$ cat src/rtl/i2s_codec_tx_if.sv
// Parallel stereo sample handshake into the codec-side I2S transmitter.
// The producer side is the master; the transmitter is the slave.
interface i2s_codec_tx_if #(
    parameter int DATA_WIDTH = 24
);
    logic [DATA_WIDTH-1:0] sample_left;
    logic [DATA_WIDTH-1:0] sample_right;
    logic                  sample_valid;
    logic                  sample_ready;

    modport master (
        output sample_left,
        output sample_right,
        output sample_valid,
        input  sample_ready
    );

    modport slave (
        input  sample_left,
        input  sample_right,
        input  sample_valid,
        output sample_ready
    );
endinterface

$ cat src/rtl/i2s_codec_tx.sv
// Codec-side I2S master transmitter: generates BCLK/LRCK and serializes
// double-buffered stereo PCM on DAT, MSB first, one BCLK after each LRCK edge.
module i2s_codec_tx #(
    parameter int DATA_WIDTH = 24,
    parameter int SLOT_BITS  = 32,
    parameter int BCLK_HALF  = 8
) (
    input  logic          clk,
    input  logic          reset_n,
    input  logic          i_enable,
    i2s_codec_tx_if.slave s_smp,
    output logic          o_bclk,
    output logic          o_lrck,
    output logic          o_dat,
    output logic          o_frame_start,
    output logic          o_underrun
);
    localparam int FRAME_BITS = 2 * SLOT_BITS;
    localparam int BW         = $clog2(FRAME_BITS);
    localparam int DIVW       = (BCLK_HALF > 1) ? $clog2(BCLK_HALF) : 1;

    localparam logic [DIVW-1:0] DIV_LAST = DIVW'(BCLK_HALF - 1);
    localparam logic [BW-1:0]   BIT_LAST = BW'(FRAME_BITS - 1);
    localparam logic [BW-1:0]   SLOT_L   = BW'(SLOT_BITS);
    localparam logic [BW-1:0]   DATA_L   = BW'(DATA_WIDTH);

    logic [DIVW-1:0]       r_div;
    logic [BW-1:0]         r_bit;
    logic                  r_bclk;
    logic                  r_lrck;
    logic                  r_dat;
    logic                  r_frame_start;
    logic                  r_underrun;
    logic                  r_hold_full;
    logic [DATA_WIDTH-1:0] r_hold_l;
    logic [DATA_WIDTH-1:0] r_hold_r;
    logic [DATA_WIDTH-1:0] r_sh_l;
    logic [DATA_WIDTH-1:0] r_sh_r;

    logic [BW-1:0] w_bit_nxt;
    logic [BW-1:0] w_slot;
    logic          w_fall;
    logic          w_load;
    logic          w_in_data;
    logic          w_xfer;

    assign w_bit_nxt = (r_bit == BIT_LAST) ? '0 : r_bit + BW'(1);
    assign w_slot    = (w_bit_nxt >= SLOT_L) ? w_bit_nxt - SLOT_L : w_bit_nxt;
    assign w_fall    = i_enable && (r_div == DIV_LAST) && r_bclk;
    assign w_load    = w_fall && (w_bit_nxt == '0);
    assign w_in_data = (w_slot != '0) && (w_slot <= DATA_L);
    assign w_xfer    = s_smp.sample_valid && !r_hold_full;

    assign s_smp.sample_ready = ~r_hold_full;
    assign o_bclk        = r_bclk;
    assign o_lrck        = r_lrck;
    assign o_dat         = r_dat;
    assign o_frame_start = r_frame_start;
    assign o_underrun    = r_underrun;

    // A load only empties a full holding register and a transfer only fills an
    // empty one, so the two never contend for r_hold_full.
    always_ff @(posedge clk or negedge reset_n) begin
        if (!reset_n) begin
            r_hold_full <= 1'b0;
            r_hold_l    <= '0;
            r_hold_r    <= '0;
        end else if (w_xfer) begin
            r_hold_full <= 1'b1;
            r_hold_l    <= s_smp.sample_left;
            r_hold_r    <= s_smp.sample_right;
        end else if (w_load) begin
            r_hold_full <= 1'b0;
        end
    end

    always_ff @(posedge clk or negedge reset_n) begin
        if (!reset_n) begin
            r_div         <= '0;
            r_bit         <= BIT_LAST;
            r_bclk        <= 1'b0;
            r_lrck        <= 1'b0;
            r_dat         <= 1'b0;
            r_frame_start <= 1'b0;
            r_underrun    <= 1'b0;
            r_sh_l        <= '0;
            r_sh_r        <= '0;
        end else begin
            r_frame_start <= 1'b0;
            r_underrun    <= 1'b0;
            if (!i_enable) begin
                r_div  <= '0;
                r_bit  <= BIT_LAST;
                r_bclk <= 1'b0;
                r_lrck <= 1'b0;
                r_dat  <= 1'b0;
            end else if (r_div != DIV_LAST) begin
                r_div <= r_div + DIVW'(1);
            end else begin
                r_div  <= '0;
                r_bclk <= ~r_bclk;
                if (r_bclk) begin
                    // Fall event: everything the next rising edge samples changes here.
                    r_bit  <= w_bit_nxt;
                    r_lrck <= (w_bit_nxt >= SLOT_L);
                    r_dat  <= 1'b0;
                    if (w_load) begin
                        r_frame_start <= 1'b1;
                        r_underrun    <= ~r_hold_full;
                        r_sh_l        <= r_hold_full ? r_hold_l : '0;
                        r_sh_r        <= r_hold_full ? r_hold_r : '0;
                    end else if (w_in_data) begin
                        if (w_bit_nxt >= SLOT_L) begin
                            r_dat  <= r_sh_r[DATA_WIDTH-1];
                            r_sh_r <= r_sh_r << 1;
                        end else begin
                            r_dat  <= r_sh_l[DATA_WIDTH-1];
                            r_sh_l <= r_sh_l << 1;
                        end
                    end
                end
            end
        end
    end
endmodule

$ cat src/flat_wrapper.sv
// flat-port wrapper written by rule: the top's interface ports become plain ports
module i2s_codec_tx_flat 
#(
    parameter int DATA_WIDTH = 24,
    parameter int SLOT_BITS  = 32,
    parameter int BCLK_HALF  = 8
)
  (clk, reset_n, i_enable, o_bclk, o_lrck, o_dat, o_frame_start, o_underrun, s_smp_sample_left, s_smp_sample_right, s_smp_sample_valid, s_smp_sample_ready);
  i2s_codec_tx_if #(.DATA_WIDTH(DATA_WIDTH)) s_smp_i ();
  input  logic clk;
  input  logic reset_n;
  input  logic i_enable;
  output logic o_bclk;
  output logic o_lrck;
  output logic o_dat;
  output logic o_frame_start;
  output logic o_underrun;
  input wire logic [$bits(s_smp_i.sample_left)-1:0] s_smp_sample_left;
  input wire logic [$bits(s_smp_i.sample_right)-1:0] s_smp_sample_right;
  input wire logic [$bits(s_smp_i.sample_valid)-1:0] s_smp_sample_valid;
  output wire logic [$bits(s_smp_i.sample_ready)-1:0] s_smp_sample_ready;
  assign s_smp_i.sample_left = s_smp_sample_left;
  assign s_smp_i.sample_right = s_smp_sample_right;
  assign s_smp_i.sample_valid = s_smp_sample_valid;
  assign s_smp_sample_ready = s_smp_i.sample_ready;
  i2s_codec_tx #(.DATA_WIDTH(DATA_WIDTH), .SLOT_BITS(SLOT_BITS), .BCLK_HALF(BCLK_HALF)) u_core (.clk(clk), .reset_n(reset_n), .i_enable(i_enable), .s_smp(s_smp_i), .o_bclk(o_bclk), .o_lrck(o_lrck), .o_dat(o_dat), .o_frame_start(o_frame_start), .o_underrun(o_underrun));
endmodule
$ cat config.mk
export PLATFORM = ihp-sg13g2
export DESIGN_NAME = i2s_codec_tx_flat
export DESIGN_NICKNAME = d
export VERILOG_FILES = /design/src/rtl/i2s_codec_tx_if.sv /design/src/rtl/i2s_codec_tx.sv /design/src/flat_wrapper.sv
export SDC_FILE = /design/constraint.sdc
export NUM_CORES = 1
export LEC_CHECK = 0
export BUFFER_PORTS_ARGS = -buffer_cell sg13g2_buf_4
export CORE_UTILIZATION = 57
export DETAILED_ROUTE_END_ITERATION = 10
export PLACE_DENSITY = 0.91
export SETUP_SLACK_MARGIN = 0.1
export SLEW_MARGIN = 40
export SYNTH_ARGS = -nofsm -noshare
export SYNTH_HDL_FRONTEND = slang
export SYNTH_SLANG_ARGS = --single-unit
$ cat constraint.sdc
create_clock -name clk -period 1.5 [get_ports clk]
set_input_delay 0.075 -clock clk [delete_from_list [all_inputs] [get_ports clk]]
set_output_delay 0.075 -clock clk [all_outputs]
set_load 0.03 [all_outputs]
# --- Word level (Yosys, flattened, before mapping) ---
# Cells that the tools add are included.
word_totals:
  input_bits: 52
  wordCells: 76
  reg_bits: 111
classes:
  n_eq_ne: 6
  order_cmp: 2
  bitwise: 3
  reduce_logical: 14
  mux: 36
  add_sub_neg: 3
op_table:
  columns: ["op", "count"]
  rows:
  - ["$mux W24", 8]
  - ["$mux W6", 5]
  - ["$mux W1", 21]
  - ["$reduce_and A5 Y1", 2]
  - ["$add A6 B1 Y6 const B", 1]
  - ["$eq A6 B6 Y1 const B", 1]
  - ["$ge A6 B6 Y1 const B", 1]
  - ["$le A6 B5 Y1 const B", 1]
  - ["$logic_not A6 Y1", 1]
  - ["$mux W3", 2]
  - ["$reduce_bool A2 Y1", 3]
  - ["$reduce_bool A6 Y1", 1]
  - ["$sub A6 B6 Y6 const B", 1]
  - ["$logic_and A1 B1 Y1", 5]
  - ["$ne A2 B1 Y1 const B", 2]
  - ["$add A3 B1 Y3 const B", 1]
  - ["$eq A3 B3 Y1 const B", 1]
  - ["$ne A3 B3 Y1 const B", 1]
  - ["$not A1 Y1", 3]
  - ["$ne A2 B2 Y1 const B", 1]
  - ["$reduce_and A2 Y1", 1]
  - ["$logic_not A1 Y1", 1]

# --- Logic depth before layout (Yosys ltp) ---
# Gate-level depths: netlist of run 1.
logic_depth:
  ltp_word: 11
  mapped_depth: 8
  depth_no_buf: 5

# --- Least setup slack after synthesis of run 1 ---
# OpenSTA, ideal clock, no wires.
synth_path:
  path_type: "register to register"
  from: "register u_core.r_bclk (netlist: u_core.o_bclk)"
  to: "register u_core.r_sh_r[18]"
  arrival_ns: 1.194
  synth_period_minus_slack_ns: 1.317
  setup_time_ns: 0.123
  stages_incl_launch_ff: 8
  setup_slack_ns: 0.183
  required_ns: 1.377
  n_path_buf: 2
  path_cell_list: "dfrbpq_1 > and4_1 > nand3_1 > buf_2 > nor3_2 > buf_8 > a22oi_1 > a21oi_1"
synth_via:
  elab_chain_cells: 4
  word_cells_on_any_way: 6
synth_lines:
  columns: ["item", "line", "source"]
  rows:
  - ["start: declaration", "i2s_codec_tx.sv:29", "logic r_bclk;"]
  - ["start signal: assignment", "i2s_codec_tx.sv:101", "r_bclk <= ~r_bclk;"]
  - ["$logic_and A1 B1 Y1", "i2s_codec_tx.sv:49", "assign w_fall = i_enable && (r_div == DIV_LAST) && r_bclk;"]
  - ["$logic_and A1 B1 Y1", "i2s_codec_tx.sv:50", "assign w_load = w_fall && (w_bit_nxt == '0);"]
  - ["$reduce_bool A2 Y1 (no source line)", null, null]
  - ["$reduce_and A5 Y1 (no source line)", null, null]
  - ["end signal: assignment", "i2s_codec_tx.sv:111", "r_sh_r <= r_hold_full ? r_hold_r : '0;"]
  - ["end signal: assignment", "i2s_codec_tx.sv:115", "r_sh_r <= r_sh_r << 1;"]
  - ["end: declaration", "i2s_codec_tx.sv:38", "logic [DATA_WIDTH-1:0] r_sh_r;"]
# Several ways; a longest one is shown, not always the timed one.
# A chain may end at the register's enable or synchronous reset.

# --- Final worst setup path of run 1 ---
layout_path:
  from: "register u_core.r_div[1]"
  to: "register u_core.r_sh_r[23]"
layout_via:
  elab_chain_cells: 6
  word_cells_on_any_way: 10
layout_lines:
  columns: ["item", "line", "source"]
  rows:
  - ["start: declaration", "i2s_codec_tx.sv:27", "logic [DIVW-1:0] r_div;"]
  - ["start signal: assignment", "i2s_codec_tx.sv:98", "r_div <= r_div + DIVW'(1);"]
  - ["$eq A3 B3 Y1", "i2s_codec_tx.sv:49", null]
  - ["$logic_and A1 B1 Y1 (2 in a row)", "i2s_codec_tx.sv:49", null]
  - ["$logic_and A1 B1 Y1", "i2s_codec_tx.sv:50", null]
  - ["$reduce_bool A2 Y1 (no source line)", null, null]
  - ["$reduce_and A5 Y1 (no source line)", null, null]
# Several ways; a longest one is shown, not always the timed one.

==> results of run 1 <==
stage by stage:
| stage | power (mW) | utilization (%) |
|---|---|---|
| final | 5.83 | 74.8 |
| after global routing | 6.00 | 74.8 |
| after CTS | 5.86 | 74.4 |
| after detailed placement | 4.32 | 66.2 |
| after global placement | 4.31 | 66.2 |
| after floorplan | 4.18 | - |
Yosys cell counts:
master	n
o21ai_1	51
buf_8	2
a21oi_1	26
nand3_1	2
nand2_1	28
xnor2_1	5
inv_1	6
buf_1	21
and4_1	1
or4_1	1
or3_1	1
dfrbpq_1	111
nor3_2	1
xor2_1	3
a21o_1	3
a22oi_1	23
mux2_1	72
buf_4	2
buf_2	6
and2_1	2
nor2b_1	1
nor2_1	36
and3_1	1
nand4_1	2
or2_1	2
nor3_1	2
sequential cells by signal (all words and copies together), names as in the netlist:
register	cells
u_core.r_bit	6
u_core.o_dat	1
u_core.r_hold_full	1
u_core.r_sh_r	24
u_core.r_hold_r	24
u_core.r_hold_l	24
u_core.r_sh_l	24
u_core.o_bclk	1
u_core.o_underrun	1
u_core.o_frame_start	1
u_core.r_div	3
u_core.o_lrck	1
worst register-to-register path: stages (launching register included):
cell,delay (ns)
dfrbpq_1,0.23
and4_2,0.22
nand3_1,0.10
buf_4,0.10
buf_1,0.08
nor3_2,0.09
buf_8,0.11
buf_2,0.13
a22oi_1,0.08
a21oi_1,0.09
worst paths after layout:
check,slack [ns],end,startpoint
max,0.14,u_core.r_sh_r[23],u_core.r_div[1]
min,0.29,u_core.r_sh_r[0],u_core.r_hold_r[0]
max reg2reg,0.14,u_core.r_sh_r[23],u_core.r_div[1]
min reg2reg,0.29,u_core.r_sh_r[0],u_core.r_hold_r[0]
max in group asynchronous,0.64,u_core.r_hold_l[9],reset_n
min in group asynchronous,0.31,u_core.r_hold_r[20],reset_n
timing repair:
item                       in CTS  in global routing
resized for setup               2                 10
hold endpoints to repair       55                  0
hold buffers                   51                  0
setup endpoints to repair      10                 47
setup buffers                   0                  4
pin swaps                       1                  2
power groups by stage:
stage | sequential (mW) | combinational, mW | clock, mW
2_1_floorplan | 4.13 | 0.0503 | 0
4_1_cts | 4.10 | 0.266 | 1.50
3_5_place_dp | 4.14 | 0.181 | 0
3_3_place_gp | 4.14 | 0.175 | 0
5_1_grt | 4.10 | 0.291 | 1.60
6_report | 4.10 | 0.272 | 1.46
logic make-up after synthesis:
| group | count (synthesis) |
|---|---|
| flops | 111 |
| mux | 72 |
| compound gates | 103 |
| simple gates | 80 |
| buf+inv | 37 |
| xor+xnor | 8 |
routing by layer:
layer   track usage [%]  vias to the layer above  part of all wire [%]
Metal4                0                        2                   4.1
Metal3             11.9                      104                    40
Metal5                0                        -                  0.16
Metal1                -                     1870                     -
Metal2             23.7                     1727                    56
area by class of cell:
class	count	share of cell area [%]
Clock buffer	17	3.50
Clock inverter	1	0.0486
Inverter	6	0.291
Multi-Input combinational cell	263	27.3
Sequential cell	111	48.5
Timing Repair Buffer	180	20.3
==> results.yml, run 1 <==
worst_hold_path:
  hp-class: "flip-flop to flip-flop"
  worstHoldPathCells: 2
clocking:
  path_clk_slew_ns: 0.04
  cts.sinks: 111
  cts_tree: "done"
  insertion_delay_ns: 0.34
  cts_buffer_depth: 2
  numCtsBuffers: 17
  cts-root-buf: "buf_4"
  h-tree-depth: 4
final_layout:
  final_cells: 578
  fill_cells: 557
  area_delta_synth_final_pct: 27.4
  ff_latch_area_um2: 5440
  nets: 631
  mostFrequentLayoutCell: "dfrbpq_1"
  multiInputGateArea_um2: 3060
  stdcell_area_um2: 11200
  drive_gt1_share_pct: 16.6
  layout_common_cells: "dfrbpq_1, mux2_1, buf_4"
  diodes: 0
floorplanning:
  dieArea_um2: 25400
  io_pins: 58
  initial_core_util_pct: 58.8
  num_rows: 32
  core_um2: 15000
  die_h_um: 159
  fp.dieW_um: 159
  tap_cells: 0
detailed_routing:
  wl_per_cell_um: 27.4
  route.final.wire_length_um: 15800
  wl_metal2_um: 8870
  vias_per_cell: 6.41
  first_iter_violations: 325
  wl_metal3_um: 6260
  ant_nets: 0
  route.detailed.drc: 0
  vias: 3703
  first_pass_iters: 4
  route.metal4.wl_um: 651
logic_synthesis:
  synth.top_cells.by_area: "dfrbpq_1, mux2_1, o21ai_1"
  yosys_warnings: 1
  synth.avg_cell_area_um2: 21.4
  synthXorXnorAreaFrac_pct: 1.32
  synth_top_area_share_pct: 61.8
  synth_top_area_cell: "dfrbpq_1"
  ys_types: 26
  syn_inst: 411
  synth_simple_gate_area_share_pct: 7.26
  synth_comb_area_leader: "multiplexers"
  synthMuxAreaShare_pct: 14.8
  netlist_area_um2: 8800
  synth_compound_gate_area_share_pct: 11.2
  syn_nets: 463
  yosysSeqAreaShare_pct: 61.8
  synth_seq_cells: 111
placement:
  port_buffers: 57
  placed_cell_area_um2: 9910
  placed_cells: 505
  pre_cts_ws_ns: 0.0581
  gp_congestion: 0.513
  place_hpwl_um: 10700
sta:
  rsz0062_at_grt: "true"
  skew_ns: 0.0118
  worstMarginPinSlew_ns: 0.255
  hold_slack_ns: 0.285
  fin_crit_ns: 1.36
  slew_headroom_pct: 89.8
  drv_fanout: 1
  finalWorstSetupSlack_ns: 0.140
  min_period_over_period_pct: 90.7
  fmax_mhz: 735
  setup_violations: 0
  hold_violations: 0
  drv_slew: 0
  tns_ns: 0
power:
  p_seq_share_pct: 70.3
  swShare_pct: 13.4
  p_int_mw: 5.05
  combPwrFrac_pct: 4.7
  power_switching_mw: 0.779
  ir_drop_mv: 6.25
  leakage_nw: 339
  power_density_nw_per_um2: 520
  pwr-share-clk_pct: 25.1
global_route:
  grt_usage_pct: 8.54
  grt_start_max_net_pins: 17
  antenna_found_initial: 0
  grt_overflow: 0
  grt_pass1_wl_um: 25100
  grt_pass1_vias: 3821
critical_path:
  crit_family: "buffers and inverters"
  path_buf_inv: 4
  critPathKind: "flip-flop to flip-flop"
  worstSetupStartpointType: "flip-flop"
  setup.worst_path.end_class: "flip-flop"
  worst_ep_arrival_time_ns: 1.57
  crit_path_max_fanout: 8
  cp.depth: 9
  path_cells: "and4_2 -> nand3_1 -> buf_4 -> buf_1 -> nor3_2 -> buf_8 -> buf_2 -> a22oi_1 -> a21oi_1"
  slowest_delay_ns: 0.23
  worstRegToRegCells: 9
  worstPathRequired_ns: 1.71
  cpMaxStageDelayCell: "dfrbpq_1"
run:
  maxCapViolCount: 0
run_status:
  status: "finished with violations"
  violations: "fanout limit"
No activity file was read; power rests on OpenSTA's default activity.
==> run 2, diff against run 1 <==
- REMOVE_ABC_BUFFERS: not set -> 1
==> run 2 against run 1 <==
Net effect: the flow still finishes with violations (fanout limit); maximum frequency grew 1.8%; worst hold slack got worse by 0.22 ns; non-clock buffer count is 2 higher; clock skew shrank 0.0015 ns; routed wire length decreased by 1.4%; sequential power hardly changed; cell area increased by 0.23%.
==> results.yml, run 2 (synthesized netlist as in run 1, its figures left out) <==
final_layout:
  fill_cells: 555
  stdcell_area_um2: 11200
  diodes: 0
  area_delta_synth_final_pct: 27.6
  mostFrequentLayoutCell: "dfrbpq_1"
  final_cells: 580
  drive_gt1_share_pct: 17.8
  layout_common_cells: "dfrbpq_1, mux2_1, buf_4"
  nets: 633
detailed_routing:
  first_pass_iters: 4
  route.final.wire_length_um: 15600
  first_iter_violations: 237
  route.detailed.drc: 0
  ant_nets: 0
  vias: 3639
  vias_per_cell: 6.27
  wl_per_cell_um: 26.9
placement:
  place_hpwl_um: 11000
  placed_cell_area_um2: 9960
  gp_congestion: 0.498
  placed_cells: 509
  port_buffers: 57
clocking:
  path_clk_slew_ns: 0.04
  numCtsBuffers: 17
  cts-root-buf: "buf_4"
  cts_buffer_depth: 2
  h-tree-depth: 4
  insertion_delay_ns: 0.35
  cts_tree: "done"
  cts.sinks: 111
critical_path:
  r2r_slack_ns: 0.16
  worstSetupStartpointType: "flip-flop"
  critPathKind: "flip-flop to flip-flop"
  worst_ep_arrival_time_ns: 1.56
  crit_path_max_fanout: 8
  r2r-end: "u_core.r_sh_r[17]"
  worstRegToRegCells: 8
  reg2reg_from: "u_core.r_div[2]"
  setup.worst_path.end_class: "flip-flop"
  worstPathRequired_ns: 1.72
global_route:
  grt_start_max_net_pins: 17
  grt_pass1_wl_um: 24800
  grt_usage_pct: 8.44
  grt_overflow: 0
  antenna_found_initial: 0
  grt_pass1_vias: 3796
sta:
  slew_headroom_pct: 90.7
  hold_violations: 0
  drv_fanout: 1
  min_period_over_period_pct: 89.1
  worstMarginPinSlew_ns: 0.234
  fin_crit_ns: 1.34
  skew_ns: 0.0103
  drv_slew: 0
  rsz0062_at_grt: "true"
  setup_violations: 0
  fmax_mhz: 748
floorplanning:
  core_um2: 15000
  initial_core_util_pct: 58.8
  dieArea_um2: 25400
  die_h_um: 159
  num_rows: 32
  fp.dieW_um: 159
  io_pins: 58
  tap_cells: 0
run:
  maxCapViolCount: 0
power:
  ir_drop_mv: 13.7
  p_total_mw: 5.83
  power_density_nw_per_um2: 519
  leakage_nw: 341
worst_hold_path:
  hp-class: "input port to asynchronous set/reset pin"
run_status:
  violations: "fanout limit"
  status: "finished with violations"
## run 2: worst max-delay path: stages, from the launching register on
cell	delay, ns
dfrbpq_1	0.21
and4_2	0.22
nand3_1	0.11
buf_4	0.12
a21oi_1	0.14
buf_8	0.13
buf_2	0.11
buf_1	0.11
a21oi_1	0.08
## run 2: worst max path at each step
| stage | from | end | slack [ns] | cells after the start |
|---|---|---|---|---|
| global route | u_core.r_bit[0] | u_core.r_sh_l[9] | 0.07 | 7 |
| detailed placement | u_core.r_div[0] | u_core.r_sh_r[9] | 0.04 | 7 |
| global placement | u_core.r_div[0] | u_core.r_sh_r[11] | 0.13 | 7 |
| floorplan | u_core.o_bclk | u_core.r_sh_r[11] | -1.19 | 4 |
| CTS | u_core.r_div[0] | u_core.r_sh_r[11] | 0.11 | 8 |
| finish | u_core.r_div[2] | u_core.r_sh_r[17] | 0.16 | 8 |
## run 2: layout make-up
cell class,count,area (um2),area share (%)
repair buffers,182,2310,20.6
clock inverters,1,5.44,0.0484
flip-flops and latches,111,5440,48.4
multi-input cells,263,3050,27.1
inverters,6,32.7,0.291
clock buffers,17,392,3.49
## run 2: through the flow
step	hold slack (ns)	util [%]	setup TNS [ns]	setup slack, ns
floorplan	0.172	-	-79.16	-1.19
global placement	0.265	66.5	0	0.131
detailed placement	0.266	66.5	0	0.0388
CTS	0.0622	74.7	0	0.106
global route	0.0468	75.0	0	0.0697
finish	0.0615	75.0	0	0.163
## run 2: metal layers
layer   vias to the layer above  global-route usage (%)  routed length [um]
Metal1                     1878                       -                   -
Metal3                      102                    11.8                6170
Metal2                     1659                    23.3                8840
Metal4                        0                   0.107                 569
Metal5                        -                       0                   0
## run 2: power breakdown
part / switching (mW) / internal, mW / total [mW]
clock network: 0.657 / 0.808 / 1.47
logic: 0.0915 / 0.178 / 0.270
registers: 0.0308 / 4.07 / 4.10
## run 2: repair_timing
action | CTS | global route
setup endpoints to repair | 45 | 44
pin swaps | 1 | 2
hold endpoints to repair | 54 | 0
setup buffers | 1 | 2
cloned | 0 | 0
resized for setup | 3 | 13
hold buffers | 50 | 0
==> run 3, diff against run 2 <==
- CORE_UTILIZATION: 57 -> 59
- CTS_BUF_LIST: not set -> sg13g2_buf_4
- PLACE_DENSITY: 0.91 -> 0.94
==> run 3 against run 2 <==
Net effect: the run still ends with fanout limit unresolved; global-route usage is 1.4 points higher; final cell count is 1.7% higher; first-iteration DRC count is 48% higher; largest cell class unchanged; highest routed layer is now Metal5.
==> results.yml, run 3 (synthesized netlist as in run 1, its figures left out) <==
detailed_routing:
  first_iter_violations: 351
  route.final.wire_length_um: 18700
  vias: 4021
  route.detailed.drc: 0
  vias_per_cell: 6.82
  wl_per_cell_um: 31.7
  first_pass_iters: 4
  ant_nets: 0
  route.metal4.wl_um: 1340
  wl_metal3_um: 7350
  wl_metal2_um: 9950
sta:
  rsz0062_at_grt: "true"
  min_period_over_period_pct: 93.9
  drv_slew: 0
  hold_slack_ns: 0.308
  hold_violations: 0
  drv_fanout: 1
  worstMarginPinSlew_ns: 0.243
  slew_headroom_pct: 90.3
  fmax_mhz: 710
  skew_ns: 0.00704
  setup_violations: 0
  finalWorstSetupSlack_ns: 0.0912
  fin_crit_ns: 1.41
  tns_ns: 0
final_layout:
  drive_gt1_share_pct: 19.2
  stdcell_area_um2: 11200
  nets: 643
  area_delta_synth_final_pct: 27.5
  post-route-util_pct: 78.9
  final_cells: 590
  fill_cells: 443
  mostFrequentLayoutCell: "dfrbpq_1"
  layout_common_cells: "dfrbpq_1, buf_4, mux2_1"
  diodes: 0
power:
  p_seq_share_pct: 75.9
  power_switching_mw: 0.737
  ir_drop_mv: 3.94
  power_density_nw_per_um2: 480
  combPwrFrac_pct: 5.2
  p_int_mw: 4.65
  pwr-share-clk_pct: 19.0
  swShare_pct: 13.7
  p_total_mw: 5.39
  leakage_nw: 300
critical_path:
  worstPathRequired_ns: 1.68
  critPathKind: "flip-flop to flip-flop"
  crit_path_max_fanout: 8
  worstRegToRegCells: 7
  setup.worst_path.end_class: "flip-flop"
  worst_ep_arrival_time_ns: 1.59
  worstSetupStartpointType: "flip-flop"
worst_hold_path:
  hp-class: "flip-flop to flip-flop"
  worstHoldPathCells: 2
run:
  maxCapViolCount: 0
floorplanning:
  die_h_um: 157
  initial_core_util_pct: 61.9
  dieArea_um2: 24700
  core_um2: 14200
  num_rows: 31
  fp.dieW_um: 157
  io_pins: 58
  tap_cells: 0
run_status:
  violations: "fanout limit"
  status: "finished with violations"
placement:
  port_buffers: 57
  place_hpwl_um: 11200
  placed_cell_area_um2: 9930
  pre_cts_ws_ns: -0.00330
  gp_congestion: 0.486
  placed_cells: 508
global_route:
  grt_overflow: 0
  grt_pass1_vias: 4013
  grt_start_max_net_pins: 17
  grt_usage_pct: 9.88
  antenna_found_initial: 0
  grt_pass1_wl_um: 27300
clocking:
  numCtsBuffers: 17
  insertion_delay_ns: 0.30
  cts-root-buf: "buf_4"
  cts_buffer_depth: 2
  path_clk_slew_ns: 0.05
  h-tree-depth: 4
  cts.sinks: 111
  cts_tree: "done"
## run 3: changes by cell type in the layout (fill, tap and decap cells not counted), moves of 3 or more
cell | previous run | this run
a21oi_2 | 0 | 3
buf_4 | 62 | 82
buf_1 | 51 | 56
buf_8 | 20 | 4
a21oi_1 | 26 | 23
## run 3: worst paths after layout
check                                   start                to  slack, ns
hold / removal             u_core.r_hold_r[0]  u_core.r_sh_r[0]       0.31
setup reg to reg              u_core.r_bit[1]  u_core.r_sh_l[6]       0.09
max in group asynchronous             reset_n  u_core.r_sh_r[6]       0.59
hold reg to reg            u_core.r_hold_r[0]  u_core.r_sh_r[0]       0.31
setup / recovery              u_core.r_bit[1]  u_core.r_sh_l[6]       0.09
min in group asynchronous             reset_n   u_core.r_div[0]       0.36
## run 3: worst max-delay path, stage by stage (launching register included)
cell	delay, ns
dfrbpq_1	0.22
or4_1	0.25
or2_2	0.21
buf_2	0.12
buf_4	0.11
o21ai_1	0.17
o21ai_1	0.09
mux2_1	0.13
## run 3: cell type report
class	count	area [um2]	area share, %
Clock buffer	17	247	2.20
Sequential cell	111	5450	48.5
Timing Repair Buffer	192	2420	21.6
Clock inverter	1	5.44	0.0485
Inverter	6	32.7	0.291
Multi-Input combinational cell	263	3070	27.4
## run 3: metal layers
layer / GRT usage (%) / vias to the layer above / share of wire (%)
Metal5: 0 / - / 0.17
Metal4: 0.628 / 5 / 7.2
Metal3: 14.3 / 206 / 39
Metal2: 25.9 / 1914 / 53
Metal1: - / 1896 / -
## run 3: power by group through the flow
| stage | registers [mW] | clock network, mW | logic (mW) |
|---|---|---|---|
| floorplan | 4.13 | 0 | 0.0497 |
| global placement | 4.14 | 0 | 0.177 |
| finish | 4.09 | 1.02 | 0.278 |
| global route | 4.09 | 1.12 | 0.296 |
| detailed placement | 4.14 | 0 | 0.183 |
| CTS | 4.08 | 1.01 | 0.266 |
## run 3: timing repair
item                                    CTS  global route
pin swaps                                 2            11
endpoints found under the hold margin    49             2
endpoints found under the setup margin   38            43
hold buffers                             49             2
setup buffers                             3            10
gates resized for setup                   8            28
